$ cat config.mk
export PLATFORM = asap7
export DESIGN_NAME = ram_dp_param
export DESIGN_NICKNAME = d
export VERILOG_FILES = /design/src/rtl/ram_dp_param.sv
export SDC_FILE = /design/constraint.sdc
export NUM_CORES = 1
export LEC_CHECK = 0
export ABC_AREA = 1
export BUFFER_PORTS_ARGS = -buffer_cell BUFx4_ASAP7_75t_R
export CAP_MARGIN = 15
export CELL_PAD_IN_SITES_DETAIL_PLACEMENT = 1
export CELL_PAD_IN_SITES_GLOBAL_PLACEMENT = 2
export CORE_MARGIN = 1
export CORE_UTILIZATION = 30
export CORNER = WC
export DETAILED_ROUTE_END_ITERATION = 10
export PLACE_DENSITY_LB_ADDON = 0.1
export SETUP_SLACK_MARGIN = 50.0
export SYNTH_ARGS = -nofsm -noshare
export SYNTH_HDL_FRONTEND = slang
export SYNTH_SLANG_ARGS = --single-unit
export TNS_END_PERCENT = 5
$ cat constraint.sdc
# times in ps, capacitances in fF
create_clock -name clock -period 420 [get_ports clock]
set_clock_uncertainty 10 [all_clocks]
set_input_delay 21 -clock clock [delete_from_list [all_inputs] [get_ports clock]]
set_output_delay 21 -clock clock [all_outputs]
set_load 1 [all_outputs]
$ cat src/rtl/ram_dp_param.sv
// Simple dual-port RAM with a post-reset clear sequencer and write-first read bypass.
// Define RAMDP_OUTREG_EN to add an output register stage (read latency 2).
module ram_dp_param #(
    parameter int unsigned          DATA_W   = 8,
    parameter int unsigned          ADDR_W   = 4,
    parameter int unsigned          DEPTH    = 2 ** ADDR_W,
    parameter logic [DATA_W-1:0]    INIT_VAL = '0
) (
    input  logic              clock,
    input  logic              reset,
    input  logic [DATA_W-1:0] data,
    input  logic [ADDR_W-1:0] wraddress,
    input  logic              wren,
    input  logic [ADDR_W-1:0] rdaddress,
    input  logic              rden,
    output logic [DATA_W-1:0] q,
    output logic              q_valid,
    output logic              init_busy
);

    localparam logic [ADDR_W:0]   DepthLim = (ADDR_W + 1)'(DEPTH);
    localparam logic [ADDR_W-1:0] LastAddr = ADDR_W'(DEPTH - 1);

    typedef enum logic {StClear, StReady} state_e;

    state_e            state_q, state_d;
    logic [ADDR_W-1:0] clr_cnt_q, clr_cnt_d;
    logic [DATA_W-1:0] mem [DEPTH];

    logic              wr_in_range, rd_in_range;
    logic              wr_ok, rd_ok;
    logic [DATA_W-1:0] rd_data_d, rd_data_q;
    logic              rd_valid_q;

    assign wr_in_range = {1'b0, wraddress} < DepthLim;
    assign rd_in_range = {1'b0, rdaddress} < DepthLim;
    assign init_busy   = (state_q == StClear);
    assign wr_ok       = (state_q == StReady) && wren && wr_in_range;
    assign rd_ok       = (state_q == StReady) && rden;

    always_comb begin
        state_d   = state_q;
        clr_cnt_d = clr_cnt_q;
        if (state_q == StClear) begin
            clr_cnt_d = clr_cnt_q + 1'b1;
            if (clr_cnt_q == LastAddr) begin
                state_d = StReady;
            end
        end
    end

    // Write-first: a same-edge write to the read address is forwarded to q.
    always_comb begin
        rd_data_d = '0;
        if (rd_in_range) begin
            if (wr_ok && (wraddress == rdaddress)) begin
                rd_data_d = data;
            end else begin
                rd_data_d = mem[rdaddress];
            end
        end
    end

    always_ff @(posedge clock) begin
        if (reset) begin
            state_q    <= StClear;
            clr_cnt_q  <= '0;
            rd_data_q  <= '0;
            rd_valid_q <= 1'b0;
        end else begin
            state_q    <= state_d;
            clr_cnt_q  <= clr_cnt_d;
            rd_valid_q <= rd_ok;
            if (rd_ok) begin
                rd_data_q <= rd_data_d;
            end
        end
    end

    always_ff @(posedge clock) begin
        if (!reset) begin
            if (state_q == StClear) begin
                mem[clr_cnt_q] <= INIT_VAL;
            end else if (wr_ok) begin
                mem[wraddress] <= data;
            end
        end
    end

`ifdef RAMDP_OUTREG_EN
    logic [DATA_W-1:0] out_data_q;
    logic              out_valid_q;

    always_ff @(posedge clock) begin
        if (reset) begin
            out_data_q  <= '0;
            out_valid_q <= 1'b0;
        end else begin
            out_data_q  <= rd_data_q;
            out_valid_q <= rd_valid_q;
        end
    end

    assign q       = out_data_q;
    assign q_valid = out_valid_q;
`else
    assign q       = rd_data_q;
    assign q_valid = rd_valid_q;
`endif

endmodule

==> results of run 1 <==
worst max path at each step:
stage | to | slack (ps) | cells past startpoint
3_3_place_gp | mem[3][7] | -51 | 9
5_1_grt | q[7] | -64 | 10
4_1_cts | q[5] | -48 | 10
6_report | mem[12][2] | -48 | 8
2_1_floorplan | q[1] | -34 | 11
3_5_place_dp | mem[3][0] | -62 | 9
area by class of cell:
cell class,instances,share of cell area [%]
clock inverters,6,0.367
repair buffers,138,11.2
inverters,25,0.946
multi-input cells,569,49.0
flip-flops and latches,142,31.6
clock buffers,25,3.79
well taps,140,3.11
power groups by stage:
stage                     Sequential [mW]  Combinational (mW)  Clock [mW]
after CTS                           0.400               0.116       0.328
after global routing                0.402               0.122       0.338
after global placement              0.410               0.109           0
after detailed placement            0.410               0.111           0
final                               0.399               0.116       0.324
after floorplan                     0.406              0.0879           0
metal layers:
layer / wire [um] / track usage (%) / part of all wire [%]
M3: 1530 / 17.2 / 52
M2: 1290 / 19.0 / 44
M6: 0 / 0 / 0
M4: 95 / 1.71 / 3.2
M7: 0 / 0 / 0
M5: 47 / 1.57 / 1.6
per-stage QoR:
stage	setup slack [ps]	std cells
final	-47.6	1045
after CTS	-47.9	1045
after floorplan	-33.9	797
after global routing	-64.4	1045
after detailed placement	-62.4	994
after global placement	-50.7	994
critical path, stage by stage (launching register included):
cell	delay [ps]
DFFHQNx1	98
NOR2x2	31
BUFx6f	41
NAND3x1	18
AOI21x1	62
NAND2x2	58
BUFx3	55
OR3x1	53
OAI21x1	14
placed cells by master, fill, tap and decap left out, drive strengths merged:
master and count:
NAND3 16, AOI211 65, OR3 128, OAI21 164, DFFHQN 142, NOR2 31, AND2 67, BUF 163
AO21 7, AND3 3, AOI21 42, OA21 1, INV 31, NAND2 45
state kept, by name (all words and copies together), names as in the netlist:
name       cells
mem          128
q_valid        1
q              8
clr_cnt_q      4
state_q        1
cells by family (layout without fill, tap and decap cells):
logic type | after synthesis | count (layout) | synth area share [%]
compound gates | 279 | 279 | 32.6
buf+inv | 88 | 194 | 5.46
flops | 142 | 142 | 37.3
simple gates | 288 | 290 | 24.6
timing repair:
item / in CTS / in global routing
hold buffers: 10 / 0
gates cloned: 2 / 0
pin swaps: 36 / 11
setup endpoints to repair: 137 / 137
setup buffers: 8 / 0
resized for setup: 31 / 3
endpoints found under the hold margin: 25 / 0
==> run metrics, run 1 <==
global route total overflow=0; I/O Pins=30; net count after synthesis=817; R2R setup slack=-48 ps; Die Height=~21 um; die width=roughly 21 um; r2r worst-path depth=8; combinational power share=13.8%; switching portion of total power=about a quarter; Synth top area share=37.3%; Layout fillers=a little under 2000; clock latency on the worst-skew pair=between 100 and 150 ps; Row Count=70; Mapped Cells=approximately 800; Area Overhead vs Synth=18.2%; final net count=around 910; root buffer cell=BUFx4; Required @ worst endpoint=512 ps; crit path from=state_q; reg-to-reg critical path endpoint=mem[12][2]; Slew @ Worst Pin=between 100 and 150 ps; Worst Hold Class=input port to flop; Final min period=~470 ps; Clk pin slew, worst setup/hold paths=around 23 ps; kind of launch point of the worst setup path=flop; largest net degree at the start of global routing=37; failing checks=setup timing; Setup TNS=-4953 ps; hold_ws=4.77 ps; CP Capture Type=flop; Post-synth top flop=DFFHQNx1; Num CTS Buffers=17; Psw=217 uW; fin crit share=111%; hold depth=5; Port Buffers=29; post-synth cell types=21; CP Class=flop to flop; dpl cell area=around 120 sq um; syn_area_per_cell=approximately 0.14 sq um; Synth area leader=DFFHQNx1; Pleak=about 1700 nW; PD cells=6400 nW/um^2; status=finished with violations; routed length per instance=about 2.8 um; Core Util, Final=a little over a third; Area contributors post-synth=DFFHQNx1 (37%), OAI21x1 (17%), AOI211x1 (10%); gr usage total=under 10%; RSZ-0062 raised after global routing=yes; CTS tree=done; Antenna diodes=0; drt drc=0; synth warn=1; maxcap violations=0; DP Wirelength=2.12 mm; final setup violation count=136; Hold Fails Final Rpt=0; Slew HR=56.9%; footprint of the multi-input gates=~64 sq um; H-tree Lvls=4; ys async rst share=0%; Hold Startpoint=data[0]; first-pass GRT wire length=~4.5 mm; fraction of final layout cells sized beyond drive strength 1=29.7%; DRT Pass-1 Iters=4; DR vias=between 7000 and 8000; Slew Limit Fails=0; Tot Pwr=~840 uW; Clock Sinks=142; Peak VDD IR=approximately 2.5 mV; final WL=between 2 and 3 mm; Fmax achieved=about 2.1 GHz; Clock Tree Buf Depth=2; clock power share=between 30% and 40%; Initial DRC Count=112; post-synthesis sequential area ratio=between 30 and 40%; crit path DAT=560 ps; crit path max fanout=8; vias in the first global route=7431; Antenna Violating Nets Remaining=0; part of the power in registers=between 40% and 50%; WHS Endpoint=mem[4][0]; routability cong.=0.579; final critical-path setup slack=-47.6 ps; fin area=between 100 and 150 sq um; synth cell count leaders=OAI21x1 (164), DFFHQNx1 (142), OR3x1 (128); #FFs+latches synth=142; Starting Density=between 30% and 40%; Via density=7.43; Storage cell area=around 41 sq um; Int Pwr=about 620 uW; most frequent cell after synthesis=OAI21x1; FF-to-FF Start=state_q; synthesized area=between 100 and 150 sq um; Core ar.=362 sq um; Die Area=around 450 sq um
Note: power is estimated with default switching activity, not from simulation.
==> run 2: changes to the inputs <==
--- a/config.mk
+++ b/config.mk
@@ -14,8 +14,10 @@
 export CORE_UTILIZATION = 30
 export CORNER = WC
 export DETAILED_ROUTE_END_ITERATION = 10
+export MAX_ROUTING_LAYER = M5
 export PLACE_DENSITY_LB_ADDON = 0.1
 export SETUP_SLACK_MARGIN = 50.0
+export SLEW_MARGIN = 30
 export SYNTH_ARGS = -nofsm -noshare
 export SYNTH_HDL_FRONTEND = slang
 export SYNTH_SLANG_ARGS = --single-unit
==> run 2 against run 1 <==
The flow still finishes with violations (setup timing). Combinational power is essentially flat. Highest routed layer unchanged. Core utilization is 0.88 points higher. Count of clock-buffer cells in the layout increased by 3. First-iteration DRC count up 8.0%. Critical path depth rose by 1. Critical path type unchanged. Wire length rose by 2.8%. Total power increased by 5.5%. Register-to-register slack improved by 13 ps. Hold slack improved by 1.3 ps. Sequential share of layout area down 0.75 points. Cell area increased by 2.4%.
==> run metrics, run 2 (synthesis results as in run 1) <==
Clock Sinks=142 (unchanged); Clk pin slew, worst setup/hold paths=24 ps (about the same); H-tree Lvls=4 (unchanged); RSZ-0062 raised after global routing=yes; drt drc=0 (unchanged); final setup violation count=136 (unchanged); CP Class=flop to flop; Core ar.=362 sq um (unchanged); Most flops, register=mem; Peak VDD IR=2.59 mV (+5.0%); final WL=3.05 mm (+2.8%); crit path max fanout=10 (+2); fin crit share=108% (-3.2 points); Worst Hold Class=input port to flop; die width=21.2 um (unchanged); Crit-path slowest cell=DFFHQNx1; PD cells=6600 nW/um^2 (+3.0%); Final Non-Filler Cells=1056 (+1.1%); Slew Limit Fails=0 (unchanged); Storage cell area=41.4 sq um (unchanged); Final min period=454 ps (-13.4 ps); Fmax achieved=2.20 GHz (+2.9%); CP top delay family=simple AND/OR/NAND/NOR gates; first-pass GRT wire length=4.63 mm (+4.0%); commonest non-fill, non-tap cells in the layout=OAI21x1 (164), DFFHQNx1 (142), OR3x1 (128), AND2x2 (66), AOI211x1 (65); Max stage delay on crit path=93 ps (-4 ps); CTS tree=done; Antenna diodes=0 (unchanged); wl on M2=1.31 mm (+1.5%); Via density=7.26 (-2.3%); top sig layer=M5; # placed instances=1002 (+0.80%); DRT Pass-1 Iters=4 (unchanged); CP dominant cell by count=BUFx6f; CP cell instances=NOR2x2, BUFx6f, AO21x1, AOI21x1, NAND2x2, BUFx12f, BUFx6f, OR3x1, OAI21x1; Core Util, Final=37.1% (+0.88 points); final critical-path setup slack=-34.2 ps (+13.4 ps); max FFs per register=128 (unchanged); fraction of final layout cells sized beyond drive strength 1=30.7% (+0.95 points); clock latency on the worst-skew pair=126 ps (-2 ps); Starting Density=30.6% (unchanged); status=finished with violations; CP Capture Type=flop; global route total overflow=0 (unchanged); Tot Pwr=885 uW (+5.5%); crit path DAT=546 ps (-14 ps); Pleak=1800 nW (+5.8%); I/O Pins=30 (unchanged); root buffer cell=BUFx4; maxcap violations=0 (unchanged); Port Buffers=29 (unchanged); M3 Wirelength=1.58 mm (+3.4%); Buf+Inv Stages, Crit Path=3 (+1); routed length per instance=2.89 um (+1.7%); Num CTS Buffers=17 (unchanged); hold_ws=6.09 ps (+1.32 ps); Slew @ Worst Pin=146 ps (+7.69 ps); kind of launch point of the worst setup path=flop; most common cell after layout, fill and taps aside=OAI21x1; Hold Fails Final Rpt=0 (unchanged); footprint of the multi-input gates=64.2 sq um (about the same); Die Area=451 sq um (unchanged); Antenna Violating Nets Remaining=0 (unchanged); Required @ worst endpoint=511 ps (about the same); DR vias=7668 (-1.3%); final net count=924 (+1.2%); pre-CTS setup slack=-49.7 ps (+12.8 ps); Initial DRC Count=121 (+8.0%); vias in the first global route=7583 (+2.0%); DP Wirelength=2.15 mm (+1.2%); largest net degree at the start of global routing=24 (-35%); routability cong.=0.603 (+4.2%); gr usage total=11.0% (+2.8 points); Slew HR=54.5% (-2.4 points); failing checks=setup timing; Die Height=21.2 um (unchanged); M4 WL=95 um (unchanged); Clock Tree Buf Depth=2 (unchanged); Layout fillers=1986 (+0.56%); Row Count=70 (unchanged); Area Overhead vs Synth=21.0%
-- run 2: cell types whose count changed in the layout (fill, tap and decap cells not counted) --
cell     change
BUFx6f      +15
BUFx3        -5
BUFx12f      +3
BUFx24       +2
INVx2        -2
AND2x2       -1
AND2x4       +1
INVx3        -1
INVx5        +1
INVx6        -1
NAND2x1      -1
-- run 2: path summary, 6_finish.rpt --
kind / to / cells past startpoint / start / slack (ps)
max: mem[3][6] / 9 / state_q / -34
min reg2reg: mem[7][2] / 1 / mem[7][2] / 65
min: mem[4][5] / 5 / data[5] / 6
max reg2reg: mem[3][6] / 9 / state_q / -34
-- run 2: tightest hold or removal path: stages --
cell,delay (ps)
BUFx4,34
NAND2x1,20
BUFx6f,41
OR3x1,34
OAI21x1,11
-- run 2: per-layer routing --
| layer | global-route usage [%] | vias up |
|---|---|---|
| M3 | 18.0 | 198 |
| M2 | 19.6 | 4406 |
| M4 | 1.36 | 48 |
| M6 | - | 0 |
| M7 | - | - |
| M1 | - | 3016 |
| M5 | 1.85 | 0 |
-- run 2: final cells by class --
| class | instances | area share [%] |
|---|---|---|
| clock buffer | 28 | 4.51 |
| clock inverter | 3 | 0.185 |
| inverter | 25 | 0.945 |
| multi-input combinational | 568 | 47.8 |
| sequential | 142 | 30.8 |
| tap | 140 | 3.04 |
| timing repair buffer | 150 | 12.7 |
-- run 2: power by group --
part	switching, mW	leakage [nW]	total (mW)	internal (mW)
registers	0.0262	436	0.399	0.373
clock network	0.128	130	0.367	0.239
logic	0.0637	1230	0.119	0.0539
total	0.218	1800	0.885	0.665
-- run 2: timing repair --
item / in CTS / in global routing
hold endpoints to repair: 31 / 0
setup buffers: 5 / 1
gates resized for setup: 48 / 5
pin swaps: 23 / 6
hold buffers: 12 / 0
setup endpoints to repair: 137 / 137
cloned: 5 / 0
-- run 2: stage by stage --
stage	area (sq um)	setup TNS, ps
after floorplan	111	-3413
after global placement	124	-4894
after detailed placement	124	-5354
after CTS	134	-4083
after global routing	134	-5558
final	134	-3411
==> run 3: changes to the inputs <==
--- a/config.mk
+++ b/config.mk
@@ -14,9 +14,11 @@
 export CORE_UTILIZATION = 30
 export CORNER = WC
 export DETAILED_ROUTE_END_ITERATION = 10
+export GPL_ROUTABILITY_DRIVEN = 0
 export MAX_ROUTING_LAYER = M5
 export PLACE_DENSITY_LB_ADDON = 0.1
 export SETUP_SLACK_MARGIN = 50.0
+export SKIP_CTS_REPAIR_TIMING = 1
 export SLEW_MARGIN = 30
 export SYNTH_ARGS = -nofsm -noshare
 export SYNTH_HDL_FRONTEND = slang
==> constraint.sdc (replaced) <==
# times in ps, capacitances in fF
create_clock -name clock -period 420 [get_ports clock]
set_clock_uncertainty 10 [all_clocks]
set_input_delay 63 -clock clock [delete_from_list [all_inputs] [get_ports clock]]
set_output_delay 63 -clock clock [all_outputs]
set_load 1 [all_outputs]
==> run 3 against run 2 <==
The flow still finishes with violations (setup timing). Sequential power about the same. Die area is the same. Combinational power about the same. Global-route usage shrank 0.59 points. First-iteration DRC count decreased by 17%. Non-clock buffer count fell by 5. Largest power group unchanged.
==> run metrics, run 3 (synthesis results as in run 1) <==
clock latency on the worst-skew pair=129 ps (+3 ps); drt drc=0 (unchanged); Hold Startpoint=rden; failing checks=setup timing; gr usage total=10.4% (-0.59 points); CP cell instances=NOR2x2, BUFx3, NAND3x2, NAND2x2, INVx4, NAND2x2, BUFx3, OR3x1, OAI21x1; hold_ws=24.2 ps (+18.1 ps); Buf+Inv Stages, Crit Path=3 (unchanged); Starting Density=30.6% (unchanged); PD cells=6530 nW/um^2 (-0.99%); crit path from=state_q; CP Class=flop to flop; Num CTS Buffers=17 (unchanged); Port Buffers=29 (unchanged); most common cell after layout, fill and taps aside=OAI21x1; fraction of final layout cells sized beyond drive strength 1=31.2% (+0.51 points); largest net degree at the start of global routing=37 (+54%); final critical-path setup slack=-48.7 ps (-14.5 ps); Core Util, Final=37.0% (-0.077 points); Worst Hold Class=input port to flop; Die Height=21.2 um (unchanged); die width=21.2 um (unchanged); H-tree Lvls=4 (unchanged); vias in the first global route=7341 (-3.2%); Slew HR=67.9% (+13 points); Core ar.=362 sq um (unchanged); fin crit share=112% (+3.5 points); Tot Pwr=875 uW (-1.2%); Peak VDD IR=2.31 mV (-11%); Row Count=70 (unchanged); Slew @ Worst Pin=103 ps (-43.1 ps); Pleak=1740 nW (-2.9%); status=finished with violations; final net count=924 (unchanged); CP Capture Type=flop; Antenna diodes=0 (unchanged); CTS tree=done; I/O Pins=30 (unchanged); final WL=3.07 mm (+0.62%); commonest non-fill, non-tap cells in the layout=OAI21x1 (164), DFFHQNx1 (142), OR3x1 (128), AND2x2 (67), AOI211x1 (65); CP top delay family=simple AND/OR/NAND/NOR gates; global route total overflow=0 (unchanged); DR vias=7870 (+2.6%); Most flops, register=mem; maxcap violations=0 (unchanged); Clock Tree Buf Depth=2 (unchanged); Required @ worst endpoint=514 ps (+3 ps); Area Overhead vs Synth=20.8%; routed length per instance=2.90 um (+0.53%); max FFs per register=128 (unchanged); Clk pin slew, worst setup/hold paths=25 ps (about the same); Die Area=451 sq um (unchanged); Fmax achieved=2.13 GHz (-3.1%); RSZ-0062 raised after global routing=yes; first-pass GRT wire length=4.36 mm (-5.8%); Via density=7.45 (+2.5%); DRT Pass-1 Iters=3 (-1); Final min period=469 ps (+14.5 ps); final setup violation count=136 (unchanged); Layout fillers=1946 (-2.0%); Clock Sinks=142 (unchanged); Crit-path slowest cell=DFFHQNx1; Slew Limit Fails=0 (unchanged); Hold Fails Final Rpt=0 (unchanged); root buffer cell=BUFx4; crit path DAT=563 ps (+17 ps); Initial DRC Count=101 (-17%); Antenna Violating Nets Remaining=0 (unchanged); DP Wirelength=2.12 mm (-1.1%); crit path max fanout=7 (-3); FF-to-FF Start=state_q; kind of launch point of the worst setup path=flop; Max stage delay on crit path=105 ps (+12 ps)
run 3: cell count changes in the layout (fill, tap and decap cells not counted), sizes merged:
| cell | before | now |
|---|---|---|
| NAND2 | 44 | 48 |
| BUF | 178 | 169 |
| NOR2 | 31 | 32 |
| INV | 28 | 33 |
run 3: path summary, 6_finish.rpt:
kind	cells past startpoint	endpoint	slack, ps
worst max-delay path	9	mem[15][2]	-49
worst min-delay path	4	q_valid	24
worst max register to register	9	mem[15][2]	-49
worst min register to register	1	mem[3][6]	65
run 3: worst reg2reg max path: cells and delay by family, from the launching register on:
kind	cells	stage delay, ps
simple gates	5	189
buf+inv	3	126
flops	1	105
compound gates	1	14
run 3: where the power goes:
group | leakage, nW | total (mW) | switching (mW) | internal [mW]
Clock | 125 | 0.357 | 0.135 | 0.222
Sequential | 436 | 0.399 | 0.0261 | 0.372
Combinational | 1180 | 0.119 | 0.0653 | 0.0526
Total | 1740 | 0.875 | 0.226 | 0.647
run 3: cell type report:
class                   count  area (sq um)  share of cell area (%)
flip-flops and latches    142          41.4                    30.9
inverters                  25          1.28                   0.958
multi-input cells         573          65.7                    49.0
clock buffers              24          5.41                    4.04
well taps                 140          4.08                    3.05
clock inverters             8         0.700                   0.522
repair buffers            145          15.4                    11.5
run 3: metal layers:
metal | routed length [um] | global-route usage, % | vias to the layer above
M6 | 0 | - | 0
M7 | 0 | - | -
M4 | 120 | 1.62 | 45
M5 | 57 | 2.04 | 0
M3 | 1570 | 16.6 | 249
M1 | - | - | 3015
M2 | 1320 | 18.4 | 4561
run 3: stage by stage:
stage / instance area [sq um] / worst slack (ps) / setup TNS [ps] / std cells
6_report: 134 / -48.7 / -5534 / 1057
5_1_grt: 134 / -64.4 / -7608 / 1057
4_1_cts: 129 / -72.1 / -7852 / 1036
3_5_place_dp: 123 / -70.6 / -7554 / 1004
3_3_place_gp: 123 / -64.1 / -6912 / 1004
2_1_floorplan: 111 / -33.9 / -3413 / 797
